This design was run with a modified .lib file in place of the original IHP SG13G2 PDK's. Gate delays, capacitances and power were changed (see the excerpt below), so these are not the results of the original IHP SG13G2. The PDK's .lef, .gds and wire RC files are unchanged.

--- src/rtl/register_fifo.sv ---
// Button-driven FIFO: debounced-edge push/pop keys feed a small register file.
// Head entry, occupancy and flags come from registered state only.

module register_fifo_key (
  input  logic clk,
  input  logic rst,
  input  logic key,
  output logic pulse
);
  // [0],[1] form the synchroniser; [2] holds the previous synchronised level.
  logic [2:0] sync_pipe;

  always_ff @(posedge clk or posedge rst) begin
    if (rst) sync_pipe <= '0;
    else     sync_pipe <= {sync_pipe[1:0], key};
  end

  assign pulse = sync_pipe[1] & ~sync_pipe[2];
endmodule

module register_fifo #(
  parameter int WIDTH = 10,
  parameter int DEPTH = 4
) (
  input  logic                       clk_i,
  input  logic                       rst_i,
  input  logic                       key0_i,
  input  logic                       key1_i,
  input  logic [WIDTH-1:0]           sw_i,
  output logic [WIDTH-1:0]           register_o,
  output logic [$clog2(DEPTH+1)-1:0] count_o,
  output logic                       empty_o,
  output logic                       full_o,
  output logic                       ovf_o,
  output logic                       udf_o
);
  localparam int AW = $clog2(DEPTH);
  localparam int CW = $clog2(DEPTH+1);
  localparam logic [CW-1:0] FULL_CNT = CW'(DEPTH);

  logic [1:0] keys, pulses;
  logic       push, pop, do_push, do_pop;

  logic [WIDTH-1:0] mem [DEPTH];
  logic [AW-1:0]    wr_ptr, rd_ptr;
  logic [CW-1:0]    count_q;
  logic             ovf_q, udf_q;

  assign keys = {key1_i, key0_i};

  for (genvar i = 0; i < 2; i++) begin : g_key
    register_fifo_key u_key (
      .clk   (clk_i),
      .rst   (rst_i),
      .key   (keys[i]),
      .pulse (pulses[i])
    );
  end

  assign push = pulses[0];
  assign pop  = pulses[1];

  assign empty_o = (count_q == '0);
  assign full_o  = (count_q == FULL_CNT);

  // A pop frees the slot for a same-cycle push, so push-while-full only
  // drops when no pop accompanies it; an empty FIFO cannot service a pop.
  assign do_push = push & (~full_o | pop);
  assign do_pop  = pop & ~empty_o;

  // Storage needs no reset: it is masked from the output while empty.
  always_ff @(posedge clk_i) begin
    if (do_push) mem[wr_ptr] <= sw_i;
  end

  always_ff @(posedge clk_i or posedge rst_i) begin
    if (rst_i) begin
      wr_ptr  <= '0;
      rd_ptr  <= '0;
      count_q <= '0;
      ovf_q   <= 1'b0;
      udf_q   <= 1'b0;
    end else begin
      if (do_push) wr_ptr <= wr_ptr + 1'b1;
      if (do_pop)  rd_ptr <= rd_ptr + 1'b1;
      count_q <= count_q + CW'(do_push) - CW'(do_pop);
      if (push & ~pop & full_o)  ovf_q <= 1'b1;
      if (pop & ~push & empty_o) udf_q <= 1'b1;
    end
  end

  assign register_o = empty_o ? '0 : mem[rd_ptr];
  assign count_o    = count_q;
  assign ovf_o      = ovf_q;
  assign udf_o      = udf_q;
endmodule

--- config.mk ---
export PLATFORM = ihp-sg13g2
export DESIGN_NAME = register_fifo
export DESIGN_NICKNAME = d
export VERILOG_FILES = /design/src/rtl/register_fifo.sv
export SDC_FILE = /design/constraint.sdc
export NUM_CORES = 1
export LEC_CHECK = 0
export BUFFER_PORTS_ARGS = -buffer_cell sg13g2_buf_2
export CORE_MARGIN = 24
export CORE_UTILIZATION = 40
export CTS_CLUSTER_SIZE = 7
export DETAILED_ROUTE_END_ITERATION = 16
export LIB_FILES = /design/modified/sg13g2_stdcell_typ_1p20V_25C.lib
export PLACE_DENSITY = 0.69
export RECOVER_POWER = 25
export REMOVE_ABC_BUFFERS = 1
export SYNTH_ARGS = -nofsm -noshare
export SYNTH_HDL_FRONTEND = slang
export SYNTH_SLANG_ARGS = --single-unit
--- constraint.sdc ---
create_clock -name clk_i -period 3.05 [get_ports clk_i]
set_clock_uncertainty 0.1 [all_clocks]
set_input_delay 0.61 -clock clk_i [delete_from_list [all_inputs] [get_ports clk_i]]
set_output_delay 0.61 -clock clk_i [all_outputs]
set_load 0.005 [all_outputs]
--- ihp-sg13g2_excerpts/config.mk ---
# Some lines of ihp-sg13g2/config.mk
# A value set with ?= is a default, which the design's own settings replace.
export DONT_USE_CELLS += \
sg13g2_lgcp_1 \
sg13g2_sighold \
sg13g2_slgcp_1 \
sg13g2_dfrbp_2
export MIN_ROUTING_LAYER    ?= Metal2
export MAX_ROUTING_LAYER    ?= Metal5
--- ihp-sg13g2_excerpts/tech.lef ---
# Some lines of ihp-sg13g2/lef/sg13g2_tech.lef
LAYER Metal1
  TYPE ROUTING ;
  DIRECTION HORIZONTAL ;
  PITCH 0.42 ;
  WIDTH 0.16 ;
END Metal1
LAYER Metal2
  TYPE ROUTING ;
  DIRECTION VERTICAL ;
  PITCH 0.48 ;
  WIDTH 0.20 ;
END Metal2
LAYER Metal3
  TYPE ROUTING ;
  DIRECTION HORIZONTAL ;
  PITCH 0.42 ;
  WIDTH 0.20 ;
END Metal3
LAYER Metal4
  TYPE ROUTING ;
  DIRECTION VERTICAL ;
  PITCH 0.48 ;
  WIDTH 0.20 ;
END Metal4
LAYER Metal5
  TYPE ROUTING ;
  DIRECTION HORIZONTAL ;
  PITCH 0.42 ;
  WIDTH 0.20 ;
END Metal5
# Some lines of ihp-sg13g2/lef/sg13g2_stdcell.lef
SITE CoreSite
  CLASS CORE ;
  SIZE 0.48 BY 3.78 ;
END CoreSite
--- ihp-sg13g2_excerpts/setRC.tcl ---
# Some lines of ihp-sg13g2/setRC.tcl
# Resistance in kohm and capacitance in pF, per um of wire. Final timing uses extracted values instead.
set_layer_rc -layer Metal2 -resistance 2.53519E-03 -capacitance 1.69121E-04
set_layer_rc -layer Metal3 -resistance 1.54329E-03 -capacitance 1.82832E-04
set_layer_rc -layer Metal4 -resistance 6.31424E-04 -capacitance 1.66454E-04
set_layer_rc -layer Metal5 -resistance 6.84051E-04 -capacitance 8.57431E-05
set_wire_rc -signal -resistance 2.07259E-03 -capacitance 1.73072E-04
set_wire_rc -clock -resistance 2.48603E-03 -capacitance 1.44812E-04
--- ihp-sg13g2_excerpts/modified/cells.lib ---
/* Modified .lib (not the original IHP SG13G2 values) */
/* An excerpt, not the whole library; the values are the modified ones that the flow read. It holds,
   for a selection of cell families, the type with the most instances after synthesis of run 1. Some
   cells of the worst setup path after synthesis of run 1 are included. Some of that path's arcs
   have their delay table, with only the index points near the path's slews and loads. Where several
   tables fit an arc's edges, the slowest sets its delay; tables that set no delay on this path are
   left out. Further tables are examples, with their first few index points only. Everything else is
   left out. */
/* /design/modified/sg13g2_stdcell_typ_1p20V_25C.lib (modified) */
library (sg13g2_stdcell_typ_1p20V_25C) {
  delay_model : table_lookup;
  capacitive_load_unit (1,pf);
  leakage_power_unit : "1pW";
  time_unit : "1ns";
  voltage_unit : "1V";
  input_threshold_pct_fall : 50;
  input_threshold_pct_rise : 50;
  nom_voltage : 1.2;
  output_threshold_pct_fall : 50;
  output_threshold_pct_rise : 50;
  slew_lower_threshold_pct_fall : 20;
  slew_lower_threshold_pct_rise : 20;
  slew_upper_threshold_pct_fall : 80;
  slew_upper_threshold_pct_rise : 80;
  power_lut_template (POWER_7x7ds1) {
    variable_1 : input_transition_time;
    variable_2 : total_output_net_capacitance;
  }
  lu_table_template (TIMING_DELAY_7x7ds1) {
    variable_1 : input_net_transition;
    variable_2 : total_output_net_capacitance;
  }
  power_lut_template (passive_POWER_7x1ds1) {
    variable_1 : input_transition_time;
  }
  cell (sg13g2_a221oi_1) {
    area : 14.5152;
    cell_leakage_power : 172.063;
    pin (Y) {
      direction : "output";
      function : "!((A1*A2)+(B1*B2)+C1)";
      timing () {
        related_pin : "A1";
        timing_sense : negative_unate;
        timing_type : combinational;
        cell_rise (TIMING_DELAY_7x7ds1) {
          index_1 ("0.0186, 0.0966, 0.174");
          index_2 ("0.001, 0.0234");
          values ( \
            "0.153778, 0.442584", \
            "0.194597, 0.486432", \
            "0.222928, 0.519484" \
          );
        }
      }
    }
    pin (A1) {
      direction : "input";
      capacitance : 0.00358953;
      rise_capacitance : 0.00355891;
      fall_capacitance : 0.00362014;
    }
    pin (A2) {
      direction : "input";
      capacitance : 0.00363299;
      rise_capacitance : 0.00369142;
      fall_capacitance : 0.00357457;
    }
    pin (B1) {
      direction : "input";
      capacitance : 0.00353868;
      rise_capacitance : 0.00352861;
      fall_capacitance : 0.00354875;
    }
    pin (B2) {
      direction : "input";
      capacitance : 0.00365491;
      rise_capacitance : 0.00373315;
      fall_capacitance : 0.00357669;
    }
    pin (C1) {
      direction : "input";
      capacitance : 0.00345564;
      rise_capacitance : 0.00354938;
      fall_capacitance : 0.0033619;
    }
  }
  cell (sg13g2_and2_1) {
    area : 9.072;
    cell_leakage_power : 97.7031;
    pin (X) {
      direction : "output";
      function : "(A*B)";
      timing () {
        related_pin : "A";
        timing_sense : positive_unate;
        timing_type : combinational;
        cell_rise (TIMING_DELAY_7x7ds1) {
          index_1 ("0.0186, 0.0966, 0.174");
          index_2 ("0.001, 0.0234");
          values ( \
            "0.0967943, 0.19722", \
            "0.143791, 0.245638", \
            "0.174632, 0.277685" \
          );
        }
      }
    }
    pin (A) {
      direction : "input";
      capacitance : 0.00310192;
      rise_capacitance : 0.00310413;
      fall_capacitance : 0.0030997;
    }
    pin (B) {
      direction : "input";
      capacitance : 0.00309407;
      rise_capacitance : 0.00315919;
      fall_capacitance : 0.00302894;
    }
  }
  cell (sg13g2_buf_1) {
    area : 7.2576;
    pin (X) {
      direction : "output";
      function : "A";
      timing () {
        related_pin : "A";
        timing_sense : positive_unate;
        timing_type : combinational;
        cell_rise (TIMING_DELAY_7x7ds1) {
          index_1 ("0.0186, 0.0966, 0.174");
          index_2 ("0.0234, 0.039, 0.0648");
          values ( \
            "0.179891, 0.24787, 0.360078", \
            "0.232796, 0.300885, 0.412916", \
            "0.266415, 0.334375, 0.446595" \
          );
        }
      }
    }
    pin (A) {
      direction : "input";
      capacitance : 0.00219549;
      rise_capacitance : 0.00222395;
      fall_capacitance : 0.00216703;
    }
  }
  cell (sg13g2_buf_2) {
    area : 9.072;
    pin (X) {
      direction : "output";
      function : "A";
      timing () {
        related_pin : "A";
        timing_sense : positive_unate;
        timing_type : combinational;
        cell_rise (TIMING_DELAY_7x7ds1) {
          index_1 ("0.174, 0.3294");
          index_2 ("0.078, 0.1296");
          values ( \
            "0.365372, 0.477677", \
            "0.425549, 0.5372" \
          );
        }
      }
    }
    pin (A) {
      direction : "input";
      capacitance : 0.00254068;
      rise_capacitance : 0.00258311;
      fall_capacitance : 0.00249825;
    }
  }
  cell (sg13g2_buf_8) {
    area : 23.5872;
    cell_leakage_power : 817.374;
    pin (X) {
      direction : "output";
      function : "A";
      internal_power () {
        related_pin : "A";
        rise_power (POWER_7x7ds1) {
          index_1 ("0.0186, 0.0966, 0.174");
          index_2 ("0.001, 0.1872");
          values ( \
            "0.0236198, 0.0263212", \
            "0.0231546, 0.0250238", \
            "0.0234453, 0.0246326" \
          );
        }
      }
    }
    pin (A) {
      direction : "input";
      capacitance : 0.00830881;
      rise_capacitance : 0.00844758;
      fall_capacitance : 0.00817004;
    }
  }
  cell (sg13g2_dfrbpq_1) {
    area : 48.9888;
    cell_leakage_power : 418.623;
    pin (Q) {
      direction : "output";
      function : "IQ";
      timing () {
        related_pin : "CLK";
        timing_sense : non_unate;
        timing_type : rising_edge;
        cell_rise (TIMING_DELAY_7x7ds1) {
          index_1 ("0.0186, 0.0966, 0.174");
          index_2 ("0.001, 0.0234, 0.039");
          values ( \
            "0.154749, 0.21934, 0.262223", \
            "0.191944, 0.257105, 0.300103", \
            "0.217356, 0.282398, 0.325384" \
          );
        }
      }
    }
    pin (CLK) {
      direction : "input";
      capacitance : 0.00265889;
      rise_capacitance : 0.00285058;
      fall_capacitance : 0.00243526;
      internal_power () {
        rise_power (passive_POWER_7x1ds1) {
          index_1 ("0.0186, 0.0966, 0.174");
          values ( \
            "0.0082851, 0.00799537, 0.00801517" \
          );
        }
      }
    }
    pin (D) {
      direction : "input";
      capacitance : 0.00136284;
      rise_capacitance : 0.00135315;
      fall_capacitance : 0.00137253;
    }
    pin (RESET_B) {
      direction : "input";
      capacitance : 0.00488319;
      rise_capacitance : 0.00489273;
      fall_capacitance : 0.00487524;
    }
    ff (IQ,IQN) {
      clear : "RESET_B'";
      clocked_on : "CLK";
      next_state : "D";
    }
  }
  cell (sg13g2_inv_1) {
    area : 5.4432;
    cell_leakage_power : 49.7725;
    pin (Y) {
      direction : "output";
      function : "!(A)";
      timing () {
        related_pin : "A";
        timing_sense : negative_unate;
        timing_type : combinational;
        cell_rise (TIMING_DELAY_7x7ds1) {
          index_1 ("0.0186, 0.0966, 0.174");
          index_2 ("0.001, 0.0234");
          values ( \
            "0.0183026, 0.0755582", \
            "0.0354517, 0.113367", \
            "0.0440188, 0.143317" \
          );
        }
      }
    }
    pin (A) {
      direction : "input";
      capacitance : 0.00246601;
      rise_capacitance : 0.00251051;
      fall_capacitance : 0.00242151;
    }
  }
  cell (sg13g2_mux2_1) {
    area : 18.144;
    cell_leakage_power : 179.827;
    pin (X) {
      direction : "output";
      function : "(!S*A0)+(S*A1)";
      internal_power () {
        related_pin : "S";
        rise_power (POWER_7x7ds1) {
          index_1 ("0.0186, 0.0966, 0.174");
          index_2 ("0.001, 0.0234");
          values ( \
            "0.00526453, 0.00548527", \
            "0.00521155, 0.0054211", \
            "0.00519345, 0.00536194" \
          );
        }
      }
    }
    pin (A0) {
      direction : "input";
      capacitance : 0.00322544;
      rise_capacitance : 0.00327469;
      fall_capacitance : 0.00317617;
    }
    pin (A1) {
      direction : "input";
      capacitance : 0.00334615;
      rise_capacitance : 0.0033952;
      fall_capacitance : 0.00329709;
    }
    pin (S) {
      direction : "input";
      capacitance : 0.00585836;
      rise_capacitance : 0.00591204;
      fall_capacitance : 0.00580467;
    }
  }
  cell (sg13g2_mux4_1) {
    area : 38.1024;
    pin (X) {
      direction : "output";
      function : "(A0*(!S0*!S1))+(A1*(S0*!S1))+(A2*(!S0*S1))+(A3*(S0*S1))";
      timing () {
        related_pin : "S0";
        timing_sense : negative_unate;
        timing_type : combinational;
        when : "(A2 * !A3 * S1)";
        cell_fall (TIMING_DELAY_7x7ds1) {
          index_1 ("0.3294, 0.6408");
          index_2 ("0.001, 0.0234, 0.039");
          values ( \
            "0.385902, 0.490584, 0.542238", \
            "0.45808, 0.563109, 0.614592" \
          );
        }
      }
    }
    pin (A0) {
      direction : "input";
      capacitance : 0.00322758;
      rise_capacitance : 0.00327802;
      fall_capacitance : 0.00317715;
    }
    pin (A1) {
      direction : "input";
      capacitance : 0.0032013;
      rise_capacitance : 0.00324864;
      fall_capacitance : 0.00315397;
    }
    pin (A2) {
      direction : "input";
      capacitance : 0.00322602;
      rise_capacitance : 0.00327445;
      fall_capacitance : 0.00317759;
    }
    pin (A3) {
      direction : "input";
      capacitance : 0.00329766;
      rise_capacitance : 0.00334473;
      fall_capacitance : 0.00325058;
    }
    pin (S0) {
      direction : "input";
      capacitance : 0.00956858;
      rise_capacitance : 0.0114036;
      fall_capacitance : 0.0077336;
    }
    pin (S1) {
      direction : "input";
      capacitance : 0.00582094;
      rise_capacitance : 0.00588503;
      fall_capacitance : 0.00575685;
    }
  }
  cell (sg13g2_nand4_1) {
    area : 10.8864;
    cell_leakage_power : 56.7745;
    pin (Y) {
      direction : "output";
      function : "!(A*B*C*D)";
      timing () {
        related_pin : "A";
        timing_sense : negative_unate;
        timing_type : combinational;
        cell_rise (TIMING_DELAY_7x7ds1) {
          index_1 ("0.0186, 0.0966, 0.174");
          index_2 ("0.001, 0.0234, 0.039");
          values ( \
            "0.0389738, 0.129776, 0.191604", \
            "0.0751112, 0.191617, 0.255312", \
            "0.0930524, 0.240932, 0.311731" \
          );
        }
      }
    }
    pin (A) {
      direction : "input";
      capacitance : 0.00295716;
      rise_capacitance : 0.00298954;
      fall_capacitance : 0.00292477;
    }
    pin (B) {
      direction : "input";
      capacitance : 0.00310065;
      rise_capacitance : 0.00320019;
      fall_capacitance : 0.0030011;
    }
    pin (C) {
      direction : "input";
      capacitance : 0.00311994;
      rise_capacitance : 0.00323257;
      fall_capacitance : 0.00300731;
    }
    pin (D) {
      direction : "input";
      capacitance : 0.00308932;
      rise_capacitance : 0.00321491;
      fall_capacitance : 0.00296374;
    }
  }
  cell (sg13g2_nor2b_1) {
    area : 9.072;
    cell_leakage_power : 88.5754;
    pin (Y) {
      direction : "output";
      function : "!(A+!B_N)";
      timing () {
        related_pin : "B_N";
        timing_sense : positive_unate;
        timing_type : combinational;
        cell_fall (TIMING_DELAY_7x7ds1) {
          index_1 ("0.0186, 0.0966");
          index_2 ("0.001, 0.0234");
          values ( \
            "0.0736609, 0.141149", \
            "0.115405, 0.184369" \
          );
        }
      }
    }
    pin (A) {
      direction : "input";
      capacitance : 0.00309889;
      rise_capacitance : 0.00317722;
      fall_capacitance : 0.00302055;
    }
    pin (B_N) {
      direction : "input";
      capacitance : 0.00240189;
      rise_capacitance : 0.0024339;
      fall_capacitance : 0.00236988;
    }
  }
  cell (sg13g2_or2_1) {
    area : 9.072;
    cell_leakage_power : 96.5118;
    pin (X) {
      direction : "output";
      function : "(A+B)";
      timing () {
        related_pin : "A";
        timing_sense : positive_unate;
        timing_type : combinational;
        cell_rise (TIMING_DELAY_7x7ds1) {
          index_1 ("0.0186, 0.0966, 0.174");
          index_2 ("0.001, 0.0234, 0.039");
          values ( \
            "0.0653854, 0.141916, 0.192298", \
            "0.108495, 0.185632, 0.236076", \
            "0.136297, 0.214442, 0.264838" \
          );
        }
      }
    }
    pin (A) {
      direction : "input";
      capacitance : 0.00318469;
      rise_capacitance : 0.0031725;
      fall_capacitance : 0.00319687;
    }
    pin (B) {
      direction : "input";
      capacitance : 0.00296328;
      rise_capacitance : 0.00303016;
      fall_capacitance : 0.0028964;
    }
  }
  cell (sg13g2_tiehi) {
    area : 7.2576;
    cell_leakage_power : 41.2269;
    pin (L_HI) {
      direction : "output";
      function : "1";
    }
  }
  cell (sg13g2_xnor2_1) {
    area : 14.5152;
    cell_leakage_power : 126.599;
    pin (Y) {
      direction : "output";
      function : "!(A^B)";
      timing () {
        related_pin : "A";
        timing_sense : non_unate;
        timing_type : combinational;
        cell_rise (TIMING_DELAY_7x7ds1) {
          index_1 ("0.0186, 0.0966");
          index_2 ("0.001, 0.0234, 0.039");
          values ( \
            "0.0603797, 0.206921, 0.306745", \
            "0.090951, 0.242627, 0.342856" \
          );
        }
      }
    }
    pin (A) {
      direction : "input";
      capacitance : 0.00736454;
      rise_capacitance : 0.00740802;
      fall_capacitance : 0.00732107;
    }
    pin (B) {
      direction : "input";
      capacitance : 0.00666569;
      rise_capacitance : 0.00669359;
      fall_capacitance : 0.00663778;
    }
  }
}
The following results are with the modified .lib, not the original.
# == Yosys cells after proc, flatten, opt, wreduce, memory -nomap -nowiden ==
# Memory sizes are Yosys's and may differ from the RTL's.
# Index checks and enable logic that the tools add are counted.
# word_totals
register_bits,15
mem_bits_rw,40
input_bits,14
n_memories,1
# mem_list
memory,depth,word_bits,rd,rd_clocked_by_memory_dff,write_ports,line,text
mem,4,10,1,0,1,44,logic [WIDTH-1:0] mem [DEPTH];
# classes
n_addsub,4
eq_ne,1
n_mux,3
n_bitwise,15
reduce_logical,1
# ops
op,count
$mux W10,1
$and A1 B1 Y1,8
$not A1 Y1,6
$add A2 B1 Y2 const B,2
$add A3 B1 Y3,1
$eq A3 B3 Y1 const B,1
$logic_not A3 Y1,1
$sub A3 B1 Y3,1
$mux W1,2
$or A1 B1 Y1,1

# == Depth between registers and ports, before layout ==
# Gate-level depths: netlist of run 1.
# logic_depth
word_depth,6
ltp_mapped,6
depth_no_buf,4

# == Modules after synthesis ==
# Synthesis of run 1 repeated with hierarchy kept, for this count alone.
# hier_totals
hier_cells,173
hier_area_um2,4572.3
# by_module_without_submodules
mod,n_inst,cells_each,area_per_inst_um2,seq_area_each_um2
register_fifo,1,163,4242.1,2400.5
register_fifo_key,2,5,165.1,147.0

# == Worst setup path after synthesis of run 1 ==
# No wires, ideal clock.
# synth_path
kind,register to output
startpoint,register rd_ptr[0]
endpoint,output port register_o[1]
arrival_time_ns,1.258
t_required_ns,2.340
path_slack_ns,1.082
path_stages_with_launch,5
path_cell_list,dfrbpq_1 buf_1 buf_2 mux4_1 nor2b_1
# synth_via
elab_chain_cells,2
# synth_rtl
element,line,text
from (decl),45,"logic [AW-1:0] wr_ptr, rd_ptr;"
from (signal assigned),85,if (do_pop) rd_ptr <= rd_ptr + 1'b1;
$mem_v2 Z4 W10,n/a,
$mux W10,92,assign register_o = empty_o ? '0 : mem[rd_ptr];
to (decl),30,"output logic [WIDTH-1:0] register_o,"
# Every way passes these cells.

# == Final worst setup path of run 1 ==
# layout_path
startpoint,register rd_ptr[0]
endpoint,output port register_o[5]
# The elaborated chain is that of the path after synthesis.

# == The excerpt's cells in the synthesized netlist of run 1 ==
# synth_cell_usage
cell_type,count,total_area_um2
dfrbpq_1,55,2694.4
mux2_1,41,743.9
nor2b_1,11,99.8
mux4_1,10,381.0
buf_8,7,165.1
buf_1,4,29.0
inv_1,4,21.8
xnor2_1,3,43.5
nand4_1,3,32.7
a221oi_1,2,29.0
and2_1,2,18.1
buf_2,1,9.1
or2_1,1,9.1
tiehi,1,7.3
other types (12),25,243.1
all cells,170,4526.9

# == Cell delays on the worst setup path before layout of run 1 ==
# No wires, ideal clock.
# synth_path_start
kind,register to output
launch_clock_arrival_ns,0.0000
# synth_arcs
cell_type,arc,edges,in_slew_ns,fanout,load_cap_pF,arc_delay_ns
dfrbpq_1,CLK -> Q,rise -> rise,0.0000,1,0.0022,0.1494
buf_1,A -> X,rise -> rise,0.0216,3,0.0254,0.1906
buf_2,A -> X,rise -> rise,0.1742,10,0.1019,0.4174
mux4_1,S0 -> X,rise -> fall,0.3367,1,0.0024,0.3940
nor2b_1,B_N -> Y,fall -> fall,0.0579,1,0.0050,0.1069
# synth_capture
arrival_time_ns,1.2583
t_required_ns,2.3400
path_slack_ns,1.0817

The following results are with the modified .lib, not the original.
==> results.cfg, run 1 <==
[clocking]
clk_pin_slew_ns = 0.08
cts_tree = done
cts_max_level = 3
clk_root_buffer_cell = buf_4
cts-resized-gates = 0
postCtsSetupRepairBufs = 0
clk_path_buf_depth = 2
clock-sinks = 55
holdBufCountCts = 0
clock_latency_ns = 0.40
numCtsBuffers = 9

[setup_path]
worst_setup_path_start_kind = flip-flop
arrival_ns = 1.89
crit_required_ns = 2.34
r2r_end = mem[3][7]$_DFFE_PP_
r2r_cells = 6
path_class = reg -> out
reg2reg_from = count_o[0]$_DFF_PP0_
startpoint = rd_ptr[0]$_DFFE_PP0P_
endpoint_kind = output port
reg2reg_slack_ns = 0.77
path_max_fanout = 7
endpoint = register_o[5]

[logic_synthesis]
synth-xor-area-share = 0.0128
synth.most_common_cell = dfrbpq_1
synthFlopType = dfrbpq_1
synth_mux_area_frac = 0.248
synth_top_area_share = 0.595
synthSimpleGateAreaFrac = 0.0778
synth_warnings = 1
syn_inst = 170
synth_compound_area_frac = 0.0144
synthDistinctLibCells = 26
syn_area_per_cell_um2 = 26.6
synth_seq_cells = 55
yosys.area.top_type = dfrbpq_1
yosys-top-cells-count = dfrbpq_1 (55), mux2_1 (41), nor2b_1 (11)
seq_area_frac_synth = 0.595
synth_comb_area_leader = multiplexers
synth_area_um2 = 4530
synth_area_leaders = dfrbpq_1 (60%), mux2_1 (16%), mux4_1 (8.4%), buf_8 (3.6%), nor2b_1 (2.2%)

[job]
maxCapViolations = 0

[global_routing]
use_metal2 = 0.108
grt_usage = 0.0412
metal3_usage = 0.0619
grt_overflow_total = 0
grt_start_max_net_pins = 9
grt_pass1_wl_um = 10500
antenna_found_initial = 0
grt_pass1_vias = 1547
top_usage_layer = Metal2
grtUsagemetal4 = 0

[routing]
drtAntennaViolNets = 0
wl_per_cell_um = 27.1
drc = 0
drtIter0Drc = 62
wl_um = 6810
drt-pass1-iter-count = 4
dr_total_vias = 1428
avgViaCountPerCell = 5.69

[floorplan]
die-height_um = 154
chipWidth_um = 154
die_area_um2 = 23800
n_tap_cell = 0
core_area_um2 = 10800
fp-row-count = 27
start_util = 0.418
io_pins = 31

[timing]
fin_crit_ns = 2.60
tightest_slew_ns = 0.548
fanout_violations = 0
setup_tns_ns = 0
finalSetupViolCount = 0
finalMaxSlewViolations = 0
fmax_ghz = 0.385
setup_ws_ns = 0.449
rsz0062_at_grt = false
min_period_over_period = 0.853
hold_viol = 0
slew_headroom = 0.782

[final_layout]
layout-drive-gt1-share = 0.179
syn_to_final_growth_pct = 13.2
nets = 266
antennaDiodeCount = 0
stdcell_count = 251

[hold_path]
hp-class = reg -> reg

[place]
post-place-ws_ns = 0.757
post-place-cells = 241
io_buffers = 30
place.gp.congestion = 0.480
hpwl_um = 5100

[outcome]
outcome = finished, final reports clean

[pwr]
intPower_mw = 1.43
powerDensity_nw_per_um2 = 387
finalPower_mw = 1.98
p_seq_frac = 0.605
power.share.switching = 0.278
switchingPower_mw = 0.552
pwr-share-clk = 0.110
peakVddDrop_uv = 1910
power_leakage_nw = 279
p_comb_frac = 0.285
-- worst max-delay path, stage by stage (launching register included) --
cell	delay (ns)
dfrbpq_1	0.44
buf_2	0.42
mux4_1	0.37
nor2b_1	0.10
buf_2	0.16
-- cells by family after synthesis --
kind of cell,after synthesis
and+or+nand+nor,38
DFF,55
buffers and inverters,16
xor gates and xnor gates,4
muxes,51
other,1
AOI/OAI and AO/OA,5
-- layer usage --
layer / wire length, um / vias up
Metal5: 0 / -
Metal4: 75 / 0
Metal3: 2940 / 4
Metal2: 3800 / 644
Metal1: - / 780
-- worst min path at each step --
stage | start | to | depth (start not counted)
floorplan | g_key[0].u_key.sync_pipe[0]$_DFF_PP0_ | g_key[0].u_key.sync_pipe[1]$_DFF_PP0_ | 0
global placement | g_key[1].u_key.sync_pipe[0]$_DFF_PP0_ | g_key[1].u_key.sync_pipe[1]$_DFF_PP0_ | 0
detailed placement | g_key[1].u_key.sync_pipe[0]$_DFF_PP0_ | g_key[1].u_key.sync_pipe[1]$_DFF_PP0_ | 0
CTS | g_key[1].u_key.sync_pipe[0]$_DFF_PP0_ | g_key[1].u_key.sync_pipe[1]$_DFF_PP0_ | 0
global route | g_key[1].u_key.sync_pipe[0]$_DFF_PP0_ | g_key[1].u_key.sync_pipe[1]$_DFF_PP0_ | 0
finish | g_key[1].u_key.sync_pipe[0]$_DFF_PP0_ | g_key[1].u_key.sync_pipe[1]$_DFF_PP0_ | 0
-- per-stage QoR --
step           hold WS (ns)  utilization  area, um^2
3_3_place_gp         0.0823        0.461        4990
6_report             0.0922        0.473        5130
2_1_floorplan        0.0815            -        4610
3_5_place_dp         0.0821        0.461        4990
5_1_grt               0.103        0.473        5130
4_1_cts              0.0981        0.473        5130
-- cell type report --
type	instances	area [um^2]
tie cells	40	290
multi-input cells	98	1600
repair buffers	44	379
fillers	627	5700
clock buffers	10	140
flip-flops and latches	55	2690
inverters	4	21.8
-- flip-flops by register name, indices dropped and copies added (netlist names) --
name and cells:
count_o 3, g_key.u_key.sync_pipe 6, rd_ptr 2, mem 40, wr_ptr 2, ovf_o 1, udf_o 1
-- placed cells by master (no fill, tap or decap), types with 2 or more instances in the layout --
master / count
and2_1: 2
xnor2_1: 3
tiehi: 40
nor2b_1: 11
mux2_1: 41
nor2_1: 5
mux4_1: 10
a21o_1: 2
nor3_1: 4
a221oi_1: 2
nand2b_1: 3
inv_1: 4
nand2_1: 3
buf_4: 9
nand4_1: 3
dfrbpq_1: 55
nand3_1: 2
buf_1: 11
buf_2: 34
-- power by group through the flow --
stage	logic [mW]	registers (mW)	clock network [mW]
after detailed placement	0.582	1.22	0
after floorplan	0.359	1.20	0
final	0.566	1.20	0.219
after global routing	0.648	1.23	0.254
after CTS	0.589	1.20	0.227
after global placement	0.580	1.21	0
Power figures use the tool's default switching activity.
==> run 2: changes to the inputs <==
--- a/config.mk
+++ b/config.mk
@@ -10,8 +10,8 @@
 export CORE_UTILIZATION = 40
 export CTS_CLUSTER_SIZE = 7
 export DETAILED_ROUTE_END_ITERATION = 16
+export HOLD_SLACK_MARGIN = 0.06
 export LIB_FILES = /design/modified/sg13g2_stdcell_typ_1p20V_25C.lib
-export PLACE_DENSITY = 0.69
 export RECOVER_POWER = 25
 export REMOVE_ABC_BUFFERS = 1
 export SYNTH_ARGS = -nofsm -noshare
The following results are with the modified .lib, not the original.
==> run 2 against run 1 <==
Sequential share of layout area shrank 0.11 points. Highest routed layer is now Metal5. First-iteration DRC count is the same. Flip-flop and latch count stayed put. Routed wire length grew 1.2%. Critical endpoint is now register_o[8]. Worst setup slack improved by 0.011 ns. Worst hold slack improved by 0.0097 ns. Clock power about the same. Fmax up 0.41%.
==> results.cfg, run 2 (synthesis gave the netlist of run 1 again) <==
[floorplan]
start_util = 0.418
n_tap_cell = 0
fp-row-count = 27
core_area_um2 = 10800
io_pins = 31
die_area_um2 = 23800
chipWidth_um = 154
die-height_um = 154

[final_layout]
largest_reg_flops = 40
fill_cells = 612
syn_to_final_growth_pct = 13.5
top_register = mem
layout-drive-gt1-share = 0.170
layout_commonest_cell = dfrbpq_1
antennaDiodeCount = 0
nets = 268
final_cell_mix = dfrbpq_1 (55), mux2_1 (41), tiehi (40), buf_2 (32), buf_1 (15)
stdcell_count = 253
fin_area_um2 = 5140

[global_routing]
antenna_found_initial = 0
grt_overflow_total = 0
grt_pass1_wl_um = 10800
grt_usage = 0.0422
grt_start_max_net_pins = 9
grt_pass1_vias = 1594

[setup_path]
arrival_ns = 1.88
cp_slowest_cell = dfrbpq_1
r2r_end = mem[0][7]$_DFFE_PP_
reg2reg_slack_ns = 0.82
critPathMaxStageDelay_ns = 0.42
path_max_fanout = 7
path_buf_inv = 2
reg2reg_from = count_o[0]$_DFF_PP0_
crit_required_ns = 2.34
path_cells = buf_2 -> mux4_1 -> nor2b_1 -> buf_2
crit_top_cell = buf_2
crit_family = buffers and inverters
r2r_cells = 6
path_depth = 4
worst_setup_path_start_kind = flip-flop
endpoint_kind = output port
path_class = reg -> out

[timing]
setup_tns_ns = 0
slew_headroom = 0.781
finalMaxSlewViolations = 0
fin_crit_ns = 2.59
fmax_ghz = 0.386
holdWs_ns = 0.102
tightest_slew_ns = 0.550
rsz0062_at_grt = false
min_period_over_period = 0.849
fanout_violations = 0
finalSetupViolCount = 0
hold_viol = 0

[clocking]
cts_tree = done
postCtsSetupRepairBufs = 0
clock-sinks = 55
clk_root_buffer_cell = buf_4
numCtsBuffers = 9
clk_path_buf_depth = 2
cts_max_level = 3
clk_pin_slew_ns = 0.08
clock_latency_ns = 0.40
holdBufCountCts = 0
cts-resized-gates = 0

[place]
place_area_um2 = 5000
place.gp.congestion = 0.473
io_buffers = 30
hpwl_um = 5080
post-place-cells = 243

[pwr]
pwr-share-clk = 0.111
p_seq_frac = 0.605
intPower_mw = 1.43
powerDensity_nw_per_um2 = 386
power.share.switching = 0.277
switchingPower_mw = 0.551
p_comb_frac = 0.283
power_leakage_nw = 281
peakVddDrop_uv = 3140

[routing]
wl_metal2_um = 3840
wl_per_cell_um = 27.2
wl_metal3_um = 2990
avgViaCountPerCell = 5.72
wl_um = 6890
drtIter0Drc = 62
wl_metal4_um = 52
dr_total_vias = 1448
drt-pass1-iter-count = 4
drtAntennaViolNets = 0
drc = 0

[hold_path]
holdPathStages = 0
hp-class = reg -> reg
hp-start = g_key[1].u_key.sync_pipe[0]$_DFF_PP0_
min_to = g_key[1].u_key.sync_pipe[1]$_DFF_PP0_

[job]
maxCapViolations = 0

[outcome]
outcome = finished, final reports clean
## run 2: worst max path at each step
stage                                                     start                   to  slack [ns]
after detailed placement                   count_o[0]$_DFF_PP0_  mem[0][3]$_DFFE_PP_        0.85
after global routing                       count_o[1]$_DFF_PP0_        register_o[7]        0.23
after global placement                     count_o[1]$_DFF_PP0_        register_o[7]        0.81
after CTS                                  count_o[1]$_DFF_PP0_        register_o[7]        0.39
final                                     rd_ptr[0]$_DFFE_PP0P_        register_o[8]        0.46
after floorplan           g_key[0].u_key.sync_pipe[1]$_DFF_PP0_  mem[1][0]$_DFFE_PP_        1.02
## run 2: metrics by stage
stage / setup WS (ns) / total power, mW / utilization
after floorplan: 1.02 / 1.56 / -
after global placement: 0.814 / 1.79 / 0.462
after detailed placement: 0.853 / 1.80 / 0.462
after CTS: 0.387 / 2.02 / 0.474
after global routing: 0.226 / 2.13 / 0.474
final: 0.460 / 1.98 / 0.474
## run 2: area by class of cell
| cell class | count | area [um^2] | share of cell area |
|---|---|---|---|
| Clock buffer | 10 | 140 | 0.0272 |
| Inverter | 4 | 21.8 | 0.00424 |
| Multi-Input combinational cell | 98 | 1600 | 0.312 |
| Sequential cell | 55 | 2690 | 0.525 |
| Tie cell | 40 | 290 | 0.0565 |
| Timing Repair Buffer | 46 | 390 | 0.0759 |
## run 2: power groups by stage
stage / registers (mW) / logic [mW] / clock network [mW]
2_1_floorplan: 1.20 / 0.359 / 0
3_5_place_dp: 1.22 / 0.580 / 0
4_1_cts: 1.21 / 0.585 / 0.230
6_report: 1.20 / 0.562 / 0.221
3_3_place_gp: 1.22 / 0.574 / 0
5_1_grt: 1.23 / 0.642 / 0.256
## run 2: per-layer routing
layer | vias to the layer above | GRT usage | share of wire
Metal3 | 17 | 0.0656 | 0.43
Metal2 | 641 | 0.108 | 0.56
Metal4 | 4 | 0 | 0.0075
Metal5 | - | 0 | 0.0015
Metal1 | 786 | - | -
==> run 3: changes to the inputs <==
==> constraint.sdc (replaced) <==
create_clock -name clk_i -period 2.3 [get_ports clk_i]
set_clock_uncertainty 0.1 [all_clocks]
set_input_delay 0.46 -clock clk_i [delete_from_list [all_inputs] [get_ports clk_i]]
set_output_delay 0.46 -clock clk_i [all_outputs]
set_load 0.005 [all_outputs]
The following results are with the modified .lib, not the original.
==> run 3 against run 2 <==
Final area is 1.8% higher. Flip-flop and latch count stayed put. Core utilization is 0.84 points higher. First-iteration DRC count is 32% higher. Critical path depth is 1 higher. Highest routed layer is now Metal4.
==> results.cfg, run 3 (synthesis gave the netlist of run 1 again) <==
[final_layout]
antennaDiodeCount = 0
stdcell_count = 259
fill_cells = 620
layout-drive-gt1-share = 0.197
fin_area_um2 = 5230
final_cell_mix = dfrbpq_1 (54), mux2_1 (41), tiehi (40), buf_2 (38), buf_1 (12)
syn_to_final_growth_pct = 15.5
largest_reg_flops = 40
top_register = mem
nets = 274
layout_commonest_cell = dfrbpq_1

[routing]
drt-pass1-iter-count = 4
drtIter0Drc = 82
drc = 0
dr_total_vias = 1437
avgViaCountPerCell = 5.55
wl_um = 6920
drtAntennaViolNets = 0
wl_per_cell_um = 26.7

[setup_path]
r2r_end = mem[2][1]$_DFFE_PP_
path_cells = buf_1 -> nor3_1 -> buf_2 -> nor2b_1 -> buf_2
r2r_cells = 5
arrival_ns = 1.54
worst_setup_path_start_kind = flip-flop
cp_slowest_cell = buf_2
crit_required_ns = 1.74
path_class = reg -> out
endpoint_kind = output port
path_max_fanout = 8
crit_top_cell = buf_2
crit_family = buffers and inverters
path_buf_inv = 3
reg2reg_from = count_o[1]$_DFF_PP0_
reg2reg_slack_ns = 0.38
critPathMaxStageDelay_ns = 0.28

[place]
post-place-cells = 247
place.gp.congestion = 0.474
hpwl_um = 5160
place_area_um2 = 5050
io_buffers = 30

[floorplan]
n_tap_cell = 0
io_pins = 31
start_util = 0.418
core_area_um2 = 10800
die_area_um2 = 23800
chipWidth_um = 154
die-height_um = 154
fp-row-count = 27

[timing]
finalSetupViolCount = 0
fin_crit_ns = 2.10
hold_viol = 0
slew_headroom = 0.753
rsz0062_at_grt = false
fanout_violations = 0
setup_tns_ns = 0
tightest_slew_ns = 0.620
finalMaxSlewViolations = 0
holdWs_ns = 0.104
min_period_over_period = 0.912
fmax_ghz = 0.477

[clocking]
postCtsSetupRepairBufs = 0
clk_root_buffer_cell = buf_4
clk_path_buf_depth = 2
clock-sinks = 55
cts_max_level = 3
cts_tree = done
numCtsBuffers = 9
clock_latency_ns = 0.39
clk_pin_slew_ns = 0.08

[outcome]
outcome = finished, final reports clean

[pwr]
finalPower_mw = 2.64
power_leakage_nw = 278
peakVddDrop_uv = 4820
powerDensity_nw_per_um2 = 505

[global_routing]
grt_pass1_vias = 1604
antenna_found_initial = 0
grt_overflow_total = 0
grt_usage = 0.0425
grt_start_max_net_pins = 9
grt_pass1_wl_um = 11100

[hold_path]
holdPathStages = 0
min_to = g_key[1].u_key.sync_pipe[1]$_DFF_PP0_
hp-start = g_key[1].u_key.sync_pipe[0]$_DFF_PP0_
hp-class = reg -> reg

[job]
maxCapViolations = 0
[run 3: cell count changes in the layout (fill, tap and decap cells not counted)]
cell,change
buf_1,-3
dfrbpq_2,+1
dlygate4sd3_1,+2
dfrbpq_1,-1
buf_8,+1
buf_2,+6
[run 3: worst max-delay path by stage]
stage | startpoint | to | slack (ns) | depth (start not counted)
6_report | count_o[0]$_DFF_PP0_ | register_o[9] | 0.20 | 5
5_1_grt | count_o[0]$_DFF_PP0_ | register_o[1] | 0.03 | 5
4_1_cts | rd_ptr[0]$_DFFE_PP0P_ | register_o[0] | 0.005 | 4
3_5_place_dp | count_o[1]$_DFF_PP0_ | mem[2][1]$_DFFE_PP_ | 0.42 | 5
3_3_place_gp | rd_ptr[0]$_DFFE_PP0P_ | register_o[0] | 0.45 | 4
2_1_floorplan | g_key[0].u_key.sync_pipe[1]$_DFF_PP0_ | mem[1][0]$_DFFE_PP_ | 0.27 | 3
[run 3: routing by layer]
metal   wire length [um]  share of wire  GRT usage
Metal2              3920           0.57      0.111
Metal3              2960           0.43     0.0642
Metal4                31         0.0045          0
Metal5                 0              0          0
[run 3: per-stage QoR]
stage | utilization | setup WS, ns
2_1_floorplan | - | 0.267
3_3_place_gp | 0.466 | 0.448
3_5_place_dp | 0.466 | 0.418
4_1_cts | 0.479 | 0.00542
5_1_grt | 0.483 | 0.0300
6_report | 0.483 | 0.202
[run 3: where the power goes]
part / switching (mW) / internal, mW
combinational: 0.333 / 0.427
sequential: 0.202 / 1.39
clock: 0.188 / 0.0969
[run 3: cell type report]
class	instances	area, um^2	share of cell area
sequential	55	2700	0.516
multi-input combinational	98	1600	0.306
timing repair buffer	52	479	0.0916
tie	40	290	0.0555
clock buffer	10	140	0.0267
inverter	4	21.8	0.00417
[run 3: what timing repair did]
item,CTS,global route
endpoints found under the hold margin,0,2
resized for setup,0,3
endpoints found under the setup margin,0,11
hold buffers,0,2
[run 3: worst register-to-register path, stage delays in order, from the launching register on]
cell	delay (ns)
dfrbpq_1	0.28
nor2_2	0.11
nand3_1	0.16
nand4_1	0.60
buf_2	0.36
mux2_1	0.20
